## config.mk

```make
export PLATFORM = asap7
export DESIGN_NAME = wb_mux_n
export DESIGN_NICKNAME = d
export VERILOG_FILES = /design/src/rtl/wb_mux_n.sv
export SDC_FILE = /design/constraint.sdc
export NUM_CORES = 1
export LEC_CHECK = 0
export BUFFER_PORTS_ARGS = -buffer_cell BUFx2_ASAP7_75t_R
export CAP_MARGIN = 30
export CORE_AREA = 3 3 23.8 24
export CORNER = WC
export CTS_BUF_LIST = BUFx8_ASAP7_75t_R BUFx16f_ASAP7_75t_R
export DETAILED_ROUTE_END_ITERATION = 10
export DIE_AREA = 0 0 26.8 27
export SLEW_MARGIN = 20
export SYNTH_ARGS = -nofsm -noshare
export SYNTH_HDL_FRONTEND = slang
export SYNTH_SLANG_ARGS = --single-unit
```

## constraint.sdc

```tcl
# times in ps, capacitances in fF
create_clock -name clk -period 1060 [get_ports clk]
set_clock_uncertainty 10 [all_clocks]
set_input_delay 212 -clock clk [delete_from_list [all_inputs] [get_ports clk]]
set_output_delay 212 -clock clk [all_outputs]
set_load 10 [all_outputs]
```

## src/rtl/wb_mux_n.sv

```systemverilog
// Wishbone 1-to-N address-decoding interconnect with decode-error and watchdog handling.
// One request at a time: decode in IDLE, forward in ACTIVE, single-cycle error in DECERR.
module wb_mux_n #(
    parameter int unsigned DATA_WIDTH     = 32,
    parameter int unsigned ADDR_WIDTH     = 32,
    parameter int unsigned SELECT_WIDTH   = DATA_WIDTH / 8,
    parameter int unsigned NUM_SLAVES     = 4,
    parameter int unsigned TIMEOUT_CYCLES = 255
) (
    input  logic                               clk,
    input  logic                               rst,

    input  logic [ADDR_WIDTH-1:0]              wb_master_adr_i,
    input  logic [DATA_WIDTH-1:0]              wb_master_dat_i,
    output logic [DATA_WIDTH-1:0]              wb_master_dat_o,
    input  logic                               wb_master_we_i,
    input  logic [SELECT_WIDTH-1:0]            wb_master_sel_i,
    input  logic                               wb_master_stb_i,
    input  logic                               wb_master_cyc_i,
    output logic                               wb_master_ack_o,
    output logic                               wb_master_err_o,
    output logic                               wb_master_rty_o,

    output logic [NUM_SLAVES*ADDR_WIDTH-1:0]   wb_slave_adr_o,
    output logic [NUM_SLAVES*DATA_WIDTH-1:0]   wb_slave_dat_o,
    input  logic [NUM_SLAVES*DATA_WIDTH-1:0]   wb_slave_dat_i,
    output logic [NUM_SLAVES-1:0]              wb_slave_we_o,
    output logic [NUM_SLAVES*SELECT_WIDTH-1:0] wb_slave_sel_o,
    output logic [NUM_SLAVES-1:0]              wb_slave_stb_o,
    output logic [NUM_SLAVES-1:0]              wb_slave_cyc_o,
    input  logic [NUM_SLAVES-1:0]              wb_slave_ack_i,
    input  logic [NUM_SLAVES-1:0]              wb_slave_err_i,
    input  logic [NUM_SLAVES-1:0]              wb_slave_rty_i,

    input  logic [NUM_SLAVES*ADDR_WIDTH-1:0]   wbs_addr,
    input  logic [NUM_SLAVES*ADDR_WIDTH-1:0]   wbs_addr_msk,

    output logic                               busy_o,
    output logic                               timeout_o
);

    localparam int unsigned IDX_W   = (NUM_SLAVES > 1) ? $clog2(NUM_SLAVES) : 1;
    localparam int unsigned CNT_W   = (TIMEOUT_CYCLES > 0) ? $clog2(TIMEOUT_CYCLES + 1) : 1;
    localparam bit          WDOG_EN = (TIMEOUT_CYCLES != 0);

    typedef enum logic [1:0] {
        ST_IDLE   = 2'd0,
        ST_ACTIVE = 2'd1,
        ST_DECERR = 2'd2
    } state_t;

    state_t             state;
    logic [IDX_W-1:0]   idx;
    logic [CNT_W-1:0]   cnt;

    logic               req;
    logic               hit;
    logic [IDX_W-1:0]   hit_idx;
    logic [NUM_SLAVES-1:0] sel_oh;
    logic               sl_ack;
    logic               sl_err;
    logic               sl_rty;
    logic [DATA_WIDTH-1:0] sl_dat;
    logic               active;
    logic               expire;
    logic               fwd;
    logic               resp_any;

    assign req = wb_master_cyc_i & wb_master_stb_i;

    // Address decode: lowest matching slave index wins.
    always_comb begin
        hit     = 1'b0;
        hit_idx = '0;
        for (int unsigned k = 0; k < NUM_SLAVES; k++) begin
            if (!hit && (((wb_master_adr_i ^ wbs_addr[k*ADDR_WIDTH +: ADDR_WIDTH])
                          & wbs_addr_msk[k*ADDR_WIDTH +: ADDR_WIDTH]) == '0)) begin
                hit     = 1'b1;
                hit_idx = IDX_W'(k);
            end
        end
    end

    // Select the latched slave's response lines; all others are ignored.
    always_comb begin
        sel_oh = '0;
        sl_ack = 1'b0;
        sl_err = 1'b0;
        sl_rty = 1'b0;
        sl_dat = '0;
        for (int unsigned k = 0; k < NUM_SLAVES; k++) begin
            if (idx == IDX_W'(k)) begin
                sel_oh[k] = 1'b1;
                sl_ack    = wb_slave_ack_i[k];
                sl_err    = wb_slave_err_i[k];
                sl_rty    = wb_slave_rty_i[k];
                sl_dat    = wb_slave_dat_i[k*DATA_WIDTH +: DATA_WIDTH];
            end
        end
    end

    // rst masks every output in the cycle it is asserted, not only after the edge.
    assign active   = (state == ST_ACTIVE) && !rst;
    assign expire   = WDOG_EN && active && wb_master_cyc_i && (cnt == CNT_W'(TIMEOUT_CYCLES));
    assign fwd      = active && req && !expire;

    assign wb_master_ack_o = fwd & sl_ack;
    assign wb_master_rty_o = fwd & sl_rty;
    assign wb_master_err_o = (fwd & sl_err) | expire
                           | ((state == ST_DECERR) && !rst && req);
    assign resp_any        = wb_master_ack_o | wb_master_err_o | wb_master_rty_o;

    assign wb_master_dat_o = active ? sl_dat : '0;
    assign busy_o          = (state != ST_IDLE) && !rst;
    assign timeout_o       = expire;

    // Only the latched slave sees the handshake; the watchdog withdraws stb/cyc on expiry.
    always_comb begin
        wb_slave_stb_o = '0;
        wb_slave_cyc_o = '0;
        wb_slave_we_o  = '0;
        for (int unsigned k = 0; k < NUM_SLAVES; k++) begin
            if (active && sel_oh[k]) begin
                wb_slave_stb_o[k] = wb_master_stb_i & !expire;
                wb_slave_cyc_o[k] = wb_master_cyc_i & !expire;
                wb_slave_we_o[k]  = wb_master_we_i;
            end
        end
    end

    for (genvar g = 0; g < NUM_SLAVES; g++) begin : g_bcast
        assign wb_slave_adr_o[g*ADDR_WIDTH +: ADDR_WIDTH]     = wb_master_adr_i;
        assign wb_slave_dat_o[g*DATA_WIDTH +: DATA_WIDTH]     = wb_master_dat_i;
        assign wb_slave_sel_o[g*SELECT_WIDTH +: SELECT_WIDTH] = wb_master_sel_i;
    end

    // State, latched slave index and watchdog counter.
    always_ff @(posedge clk) begin
        if (rst) begin
            state <= ST_IDLE;
            idx   <= '0;
            cnt   <= '0;
        end else begin
            case (state)
                ST_IDLE: begin
                    if (req) begin
                        if (hit) begin
                            idx   <= hit_idx;
                            cnt   <= '0;
                            state <= ST_ACTIVE;
                        end else begin
                            state <= ST_DECERR;
                        end
                    end
                end
                ST_ACTIVE: begin
                    if (!wb_master_cyc_i || expire || resp_any) begin
                        state <= ST_IDLE;
                    end else if (WDOG_EN) begin
                        cnt <= cnt + CNT_W'(1);
                    end
                end
                ST_DECERR: state <= ST_IDLE;
                default:   state <= ST_IDLE;
            endcase
        end
    end

endmodule
```

# Yosys cells after proc, flatten, opt, wreduce, memory -nomap -nowiden
# Cells that the tools add are included.
totals:
  register_bits: 12
  input_bits: 469
  output_inout_bits: 321
  wordCells: 114
op_classes:
  add_sub_neg: 1
  n_eq_ne: 10
  n_mux: 48
  n_bitwise: 18
  reduce_logical: 34
ops:
  columns: ["cell", "n"]
  rows:
  - ["$mux W32", 5]
  - ["$and A32 B32 Y32", 4]
  - ["$logic_not A32 Y1", 4]
  - ["$xor A32 B32 Y32", 4]
  - ["$mux W1", 33]
  - ["$mux W8", 3]
  - ["$pmux W8 S2", 1]
  - ["$logic_and A1 B1 Y1", 15]
  - ["$mux W2", 5]
  - ["$add A8 B1 Y8 const B", 1]
  - ["$eq A8 B8 Y1 const B", 1]
  - ["$and A1 B1 Y1", 6]
  - ["$eq A2 B2 Y1 const B", 3]
  - ["$logic_not A1 Y1", 6]
  - ["$ne A2 B2 Y1 const B", 3]
  - ["$eq A2 B1 Y1 const B", 2]
  - ["$logic_not A2 Y1", 2]
  - ["$or A1 B1 Y1", 4]
  - ["$pmux W2 S2", 1]
  - ["$reduce_and A4 Y1", 1]
  - ["$reduce_bool A2 Y1", 2]
  - ["$reduce_and A3 Y1", 1]
  - ["$logic_or A1 B1 Y1", 2]
  - ["$ne A2 B1 Y1 const B", 1]
  - ["$reduce_and A2 Y1", 1]

# Logic depth before layout (Yosys ltp)
# Gate-level depths: netlist of the first run.
depth:
  depth_word: 16
  depth_mapped: 8
  ltp_nobuf: 8

# Worst setup path after synthesis of the first run
# OpenSTA, ideal clock, no wires.
synth_timing:
  path_type: "input -> output"
  startpoint: "input rst"
  endpoint: "output wb_slave_cyc_o[0]"
  arrival_ps: 581.9
  required_time_ps: 838.0
  path_slack_ps: 256.1
  stages: 7
  path_buffers: 3
  cell_sequence: "BUFx2 -> INVx2 -> AND3x1 -> BUFx2 -> BUFx2 -> AND3x1 -> AND3x1"
synth_between:
  elab_chain_cells: 7
  elab_cells_between_ends: 8
  classes_between: "1 x mux; 1 x bitwise; 6 x reduce/logical"
synth_lines:
  columns: ["element", "line_no", "rtl"]
  rows:
  - ["start, declared", "11", "input logic rst,"]
  - ["$logic_not A1 Y1 *", "103", "assign active = (state == ST_ACTIVE) && !rst;"]
  - ["$logic_and A1 B1 Y1 *", "103", null]
  - ["$logic_and A1 B1 Y1 (2 in a row)", "104", "assign expire = WDOG_EN && active && wb_master_cyc_i && (cnt == CNT_W'(TIMEOUT_CYCLES));"]
  - ["$logic_not A1 Y1", "125", "wb_slave_cyc_o[k] = wb_master_cyc_i & !expire;"]
  - ["$and A1 B1 Y1", "125", null]
  - ["$mux W1 *", "123", "if (active && sel_oh[k]) begin"]
  - ["end, declared", "30", "output logic [NUM_SLAVES-1:0] wb_slave_cyc_o,"]
# Mark *: on every way between the ends. The rest lies on a longest branch, timed or not.

# Final worst setup path of the first run
layout_timing:
  startpoint: "input rst"
  endpoint: "output wb_master_dat_o[5]"
layout_between:
  elab_chain_cells: 3
layout_lines:
  columns: ["element", "line_no", "rtl"]
  rows:
  - ["$logic_not A1 Y1", "103", null]
  - ["$logic_and A1 B1 Y1", "103", null]
  - ["$mux W32", "113", "assign wb_master_dat_o = active ? sl_dat : '0;"]
  - ["end, declared", "15", "output logic [DATA_WIDTH-1:0] wb_master_dat_o,"]
# No other way between the ends.

==> impl_metrics.json, run 1 <==
{
  "status": "complete, no violations",
  "synth_nets": 1349,
  "yosysWarnings": 1,
  "grt_pass1_vias": 8844,
  "startpoint_type": "primary input",
  "tightest_slew_ps": 237,
  "max_freq_mhz": 1150,
  "power.density_nw_per_um2": 1030,
  "die-width_um": 26.8,
  "cts_tree": "done",
  "clock_latency_ps": 61,
  "leakage_nw": 1390,
  "synth_cell_types": 31,
  "drt_iter0_markers": 110,
  "num_vias": 8884,
  "final_area_um2": 114,
  "dr.pass1.iters": 4,
  "hp-class": "flip-flop to flip-flop",
  "tns_ps": 0,
  "cts_resized": 0,
  "cts_root_buf": "BUFx8",
  "gp_congestion": 0.572,
  "slew_headroom_pct": 25.9,
  "ys_ff_latch": 12,
  "cts_buffers": 3,
  "cp_max_fo": 41,
  "hold_viol_final": 0,
  "synth_common_cells": "BUFx2, XOR2x2, AND2x2",
  "worstSetupPathType": "primary input to primary output",
  "nets": 1631,
  "peakVddDrop_uv": 371,
  "die_y_um": 27,
  "htreeDepth": 1,
  "coreArea_um2": 426,
  "clk_path_buf_depth": 2,
  "wl_um": 5290,
  "ys_async_sr_fraction_pct": 0,
  "synth-main-ff-cell": "DFFHQNx1",
  "routedWlPerCell_um": 4.03,
  "yosysMostFrequentCell": "BUFx2",
  "dieArea_um2": 724,
  "synth.cell_area_um2": 89.0,
  "ys_top_cells_by_area": "BUFx2, XOR2x2, AO22x1, AND2x2, AO21x1",
  "start_util_pct": 20.9,
  "period_share_pct": 81.8,
  "synth_top_area_share_pct": 27.5,
  "track_usage_pct": 8.21,
  "holdBufCountCts": 0,
  "area_growth_pct": 28.6,
  "min_from": "cnt[0]",
  "crit_start": "rst",
  "rsz0062_at_grt": "no",
  "grt_pass1_wl_um": 6900,
  "place_area_um2": 114,
  "ios": 790,
  "crit-reg2reg-launch": "idx[0]",
  "drive_above_1_share_pct": 78.4,
  "cp-end-kind": "primary output",
  "max-cap-violations": 0,
  "place_hpwl_um": 4880,
  "synth_seq_area_share_pct": 3.93,
  "portBuffers": 609,
  "fill_cells": 1929,
  "core.rowCount": 76,
  "slew_violations": 0,
  "antenna_left": 0,
  "setup_viol": 0,
  "critPathRequiredTime_ps": 838,
  "cts_sinks": 12,
  "overflow": 0,
  "fin_crit_ps": 867,
  "holdWs_ps": 117,
  "synth.avg_cell_area_um2": 0.101,
  "diodes": 0,
  "yosysTopAreaCell": "BUFx2",
  "grt_max_degree": 68,
  "postCtsSetupBuffers": 0,
  "via_per_inst": 6.77,
  "synth_cells": 880,
  "path_clk_slew_ps": 18,
  "drc": 0,
  "crit_arrival_ps": 645
}
## sequential cells by signal, indices dropped and copies added (netlist names)
name,cells
state,2
cnt,8
idx,2
## where the power goes
group | leakage (nW) | internal (mW) | switching [mW]
Clock | 13.2 | 0.00996 | 0.00391
Combinational | 1350 | 0.0450 | 0.0460
Sequential | 31.7 | 0.0110 | 0.000299
Total | 1390 | 0.0659 | 0.0502
## kinds of logic after synthesis
kind of cell | count (synthesis) | share of synthesized area, %
buffers and inverters | 357 | 28.6
AO/OA/AOI/OAI | 192 | 24.7
XOR/XNOR | 128 | 23.1
flip-flops | 12 | 3.93
AND/OR/NAND/NOR | 191 | 19.7
## cells in the final DEF (no fill, tap or decap), types with 10 or more instances in the layout
| cell | n |
|---|---|
| XOR2x2 | 128 |
| INVx1 | 17 |
| AO21x1 | 69 |
| BUFx2 | 610 |
| NOR2x1 | 13 |
| OA211x2 | 39 |
| OR4x1 | 21 |
| AO22x1 | 64 |
| AND3x1 | 15 |
| OR2x2 | 33 |
| DFFHQNx1 | 10 |
| AND2x2 | 76 |
| AND4x1 | 10 |
## metrics by stage
stage	total power, mW	util, %	instances	setup slack (ps)
3_5_place_dp	0.105	26.7	1309	199
2_1_floorplan	0.106	-	880	256
5_1_grt	0.122	26.9	1313	176
3_3_place_gp	0.104	26.7	1309	208
4_1_cts	0.119	26.9	1313	200
6_report	0.118	26.9	1313	193
## layout make-up
type	count	area [µm²]	area share, %
clock buffers	4	0.700	0.611
inverters	21	1.02	0.892
multi-input cells	511	60.0	52.5
flip-flops and latches	12	3.54	3.10
well taps	152	4.43	3.87
repair buffers	613	44.7	39.1
## final timing paths
kind                            cells past startpoint            endpoint  slack (ps)
worst max-delay path                                6  wb_master_dat_o[5]         193
worst min-delay path                                2              cnt[0]         117
worst max register to register                      7              cnt[2]         464
worst min register to register                      2              cnt[0]         117
## worst max-delay path: stages
cell	delay, ps
BUFx2	51
INVx2	43
AND3x1	105
BUFx3	102
OA211x2	56
BUFx2	60
## per-layer routing
| layer | share of wire, % | vias up | wire (µm) | global-route usage (%) |
|---|---|---|---|---|
| M1 | - | 3267 | - | - |
| M2 | 28 | 4221 | 1470 | 12.8 |
| M3 | 33 | 928 | 1720 | 11.8 |
| M4 | 25 | 302 | 1330 | 10.6 |
| M5 | 13 | 160 | 671 | 5.75 |
| M6 | 1.8 | 6 | 95 | 1.40 |
| M7 | 0 | - | 0 | 0 |
(Power assumes the default switching activity.)
==> run 2, diff against run 1 <==
- CORE_AREA: 3 3 23.8 24 -> 3 3 24.3 24.5
- DIE_AREA: 0 0 26.8 27 -> 0 0 27.3 27.5
- clock period: 1060 -> 740 ps (I/O delays scaled with it)
==> impl_metrics.json, run 2 (same netlist as run 1, synthesis figures left out) <==
{
  "status": "complete, no violations",
  "hp-class": "flip-flop to flip-flop",
  "wl_um": 5390,
  "sw_frac_of_total_pct": 43.0,
  "worstSetupPathType": "flip-flop to primary output",
  "clock_latency_ps": 62,
  "seqPwrFrac_pct": 9.6,
  "cts_tree": "done",
  "period_share_pct": 96.4,
  "finalPower_mw": 0.168,
  "layout_common_cells": "BUFx2, XOR2x2, AND2x2, AO21x1, AO22x1",
  "postCtsSetupBuffers": 0,
  "antenna_left": 0,
  "crit_path_max_incr_delay_ps": 104,
  "holdWs_ps": 121,
  "cp_max_fo": 8,
  "grt_use_m2_pct": 12.7,
  "p_int_mw": 0.0945,
  "setup_viol": 0,
  "top_regs": "cnt (8), idx (2), state (2)",
  "dieArea_um2": 751,
  "portBuffers": 609,
  "track_usage_pct": 7.98,
  "tns_ps": 0,
  "grt_pass1_vias": 8910,
  "overflow": 0,
  "grtUsagem3_pct": 11.8,
  "fin_crit_ps": 714,
  "routedWlPerCell_um": 4.08,
  "combPwrFrac_pct": 78.4,
  "num_vias": 9061,
  "via_per_inst": 6.86,
  "max_freq_mhz": 1400,
  "power.density_nw_per_um2": 1460,
  "diodes": 0,
  "drc": 0,
  "peakVddDrop_uv": 399,
  "gp_congestion": 0.571,
  "leakage_nw": 1410,
  "path_cells": "OR5x1, OR3x1, OR4x2, AND3x1, AND2x2, BUFx2",
  "dr.pass1.iters": 5,
  "net-switching-power_mw": 0.0724,
  "slew_violations": 0,
  "busiest_layer": "M2",
  "ios": 790,
  "drive_above_1_share_pct": 78.5,
  "max-cap-violations": 0,
  "tightest_slew_ps": 210,
  "drt_iter0_markers": 116,
  "nets": 1635,
  "use_m4_pct": 10.0,
  "core.rowCount": 78,
  "holdBufCountCts": 0,
  "cp_slowest_cell": "DFFHQNx1",
  "grt_max_degree": 62,
  "start_util_pct": 19.9,
  "slew_headroom_pct": 34.3,
  "die-width_um": 27.3,
  "cts_root_buf": "BUFx8",
  "cts_resized": 0,
  "htreeDepth": 1,
  "startpoint_type": "flip-flop",
  "layout.cells.non_filler": 1321,
  "place_hpwl_um": 4980,
  "rsz0062_at_grt": "no",
  "cp-end-kind": "primary output",
  "area_growth_pct": 29.2,
  "cts_buffers": 3,
  "grt_pass1_wl_um": 6960,
  "p_clk_share_pct": 11.9,
  "hold_viol_final": 0,
  "layout_commonest_cell": "BUFx2",
  "cts_sinks": 12,
  "coreArea_um2": 448,
  "place_inst": 1317,
  "critPathRequiredTime_ps": 582,
  "largest-register": "cnt",
  "clk_path_buf_depth": 2,
  "die_y_um": 27.5,
  "path_clk_slew_ps": 18,
  "largest_reg_flops": 8,
  "crit_arrival_ps": 556
}
## run 2: changes by cell type in the layout (fill, tap and decap cells not counted), sizes merged
cell  before  now
BUF      617  621
## run 2: worst max-delay path: cells and delay by family, from the launching register on
kind	cells	cell delay, ps
AND/OR/NAND/NOR	5	333
flip-flops	1	104
buffers and inverters	1	54
## run 2: power groups by stage
| stage | Sequential, mW | Clock (mW) | Combinational, mW |
|---|---|---|---|
| after floorplan | 0.0166 | 0 | 0.134 |
| after detailed placement | 0.0167 | 0 | 0.133 |
| after CTS | 0.0162 | 0.0204 | 0.134 |
| after global placement | 0.0166 | 0 | 0.133 |
| final | 0.0162 | 0.0201 | 0.132 |
| after global routing | 0.0163 | 0.0208 | 0.137 |
## run 2: layout make-up
| cell class | count | area [µm²] |
|---|---|---|
| timing repair buffer | 617 | 45.2 |
| fill | 2014 | 333 |
| multi-input combinational | 511 | 60.0 |
| tap | 156 | 4.55 |
| inverter | 21 | 1.02 |
| sequential | 12 | 3.54 |
| clock buffer | 4 | 0.700 |
## run 2: path summary, 6_finish.rpt
| kind | from | endpoint | slack (ps) | cells past startpoint |
|---|---|---|---|---|
| min reg2reg | cnt[2] | cnt[2] | 121 | 2 |
| min | cnt[2] | cnt[2] | 121 | 2 |
| max | cnt[1] | wb_slave_cyc_o[3] | 26 | 6 |
| max reg2reg | idx[1] | cnt[2] | 137 | 8 |
## run 2: stage by stage
stage | utilization [%] | instance area [µm²] | worst slack, ps
final | 25.7 | 115 | 26.4
after floorplan | - | 89.0 | 64.1
after global routing | 25.7 | 115 | 13.9
after CTS | 25.7 | 115 | 25.9
after detailed placement | 25.5 | 114 | 73.8
after global placement | 25.5 | 114 | 77.5
## run 2: per-layer routing
layer / vias up / wire length [µm]
M7: - / 0
M5: 152 / 666
M6: 6 / 71
M1: 3275 / -
M2: 4333 / 1430
M3: 1016 / 1770
M4: 279 / 1450
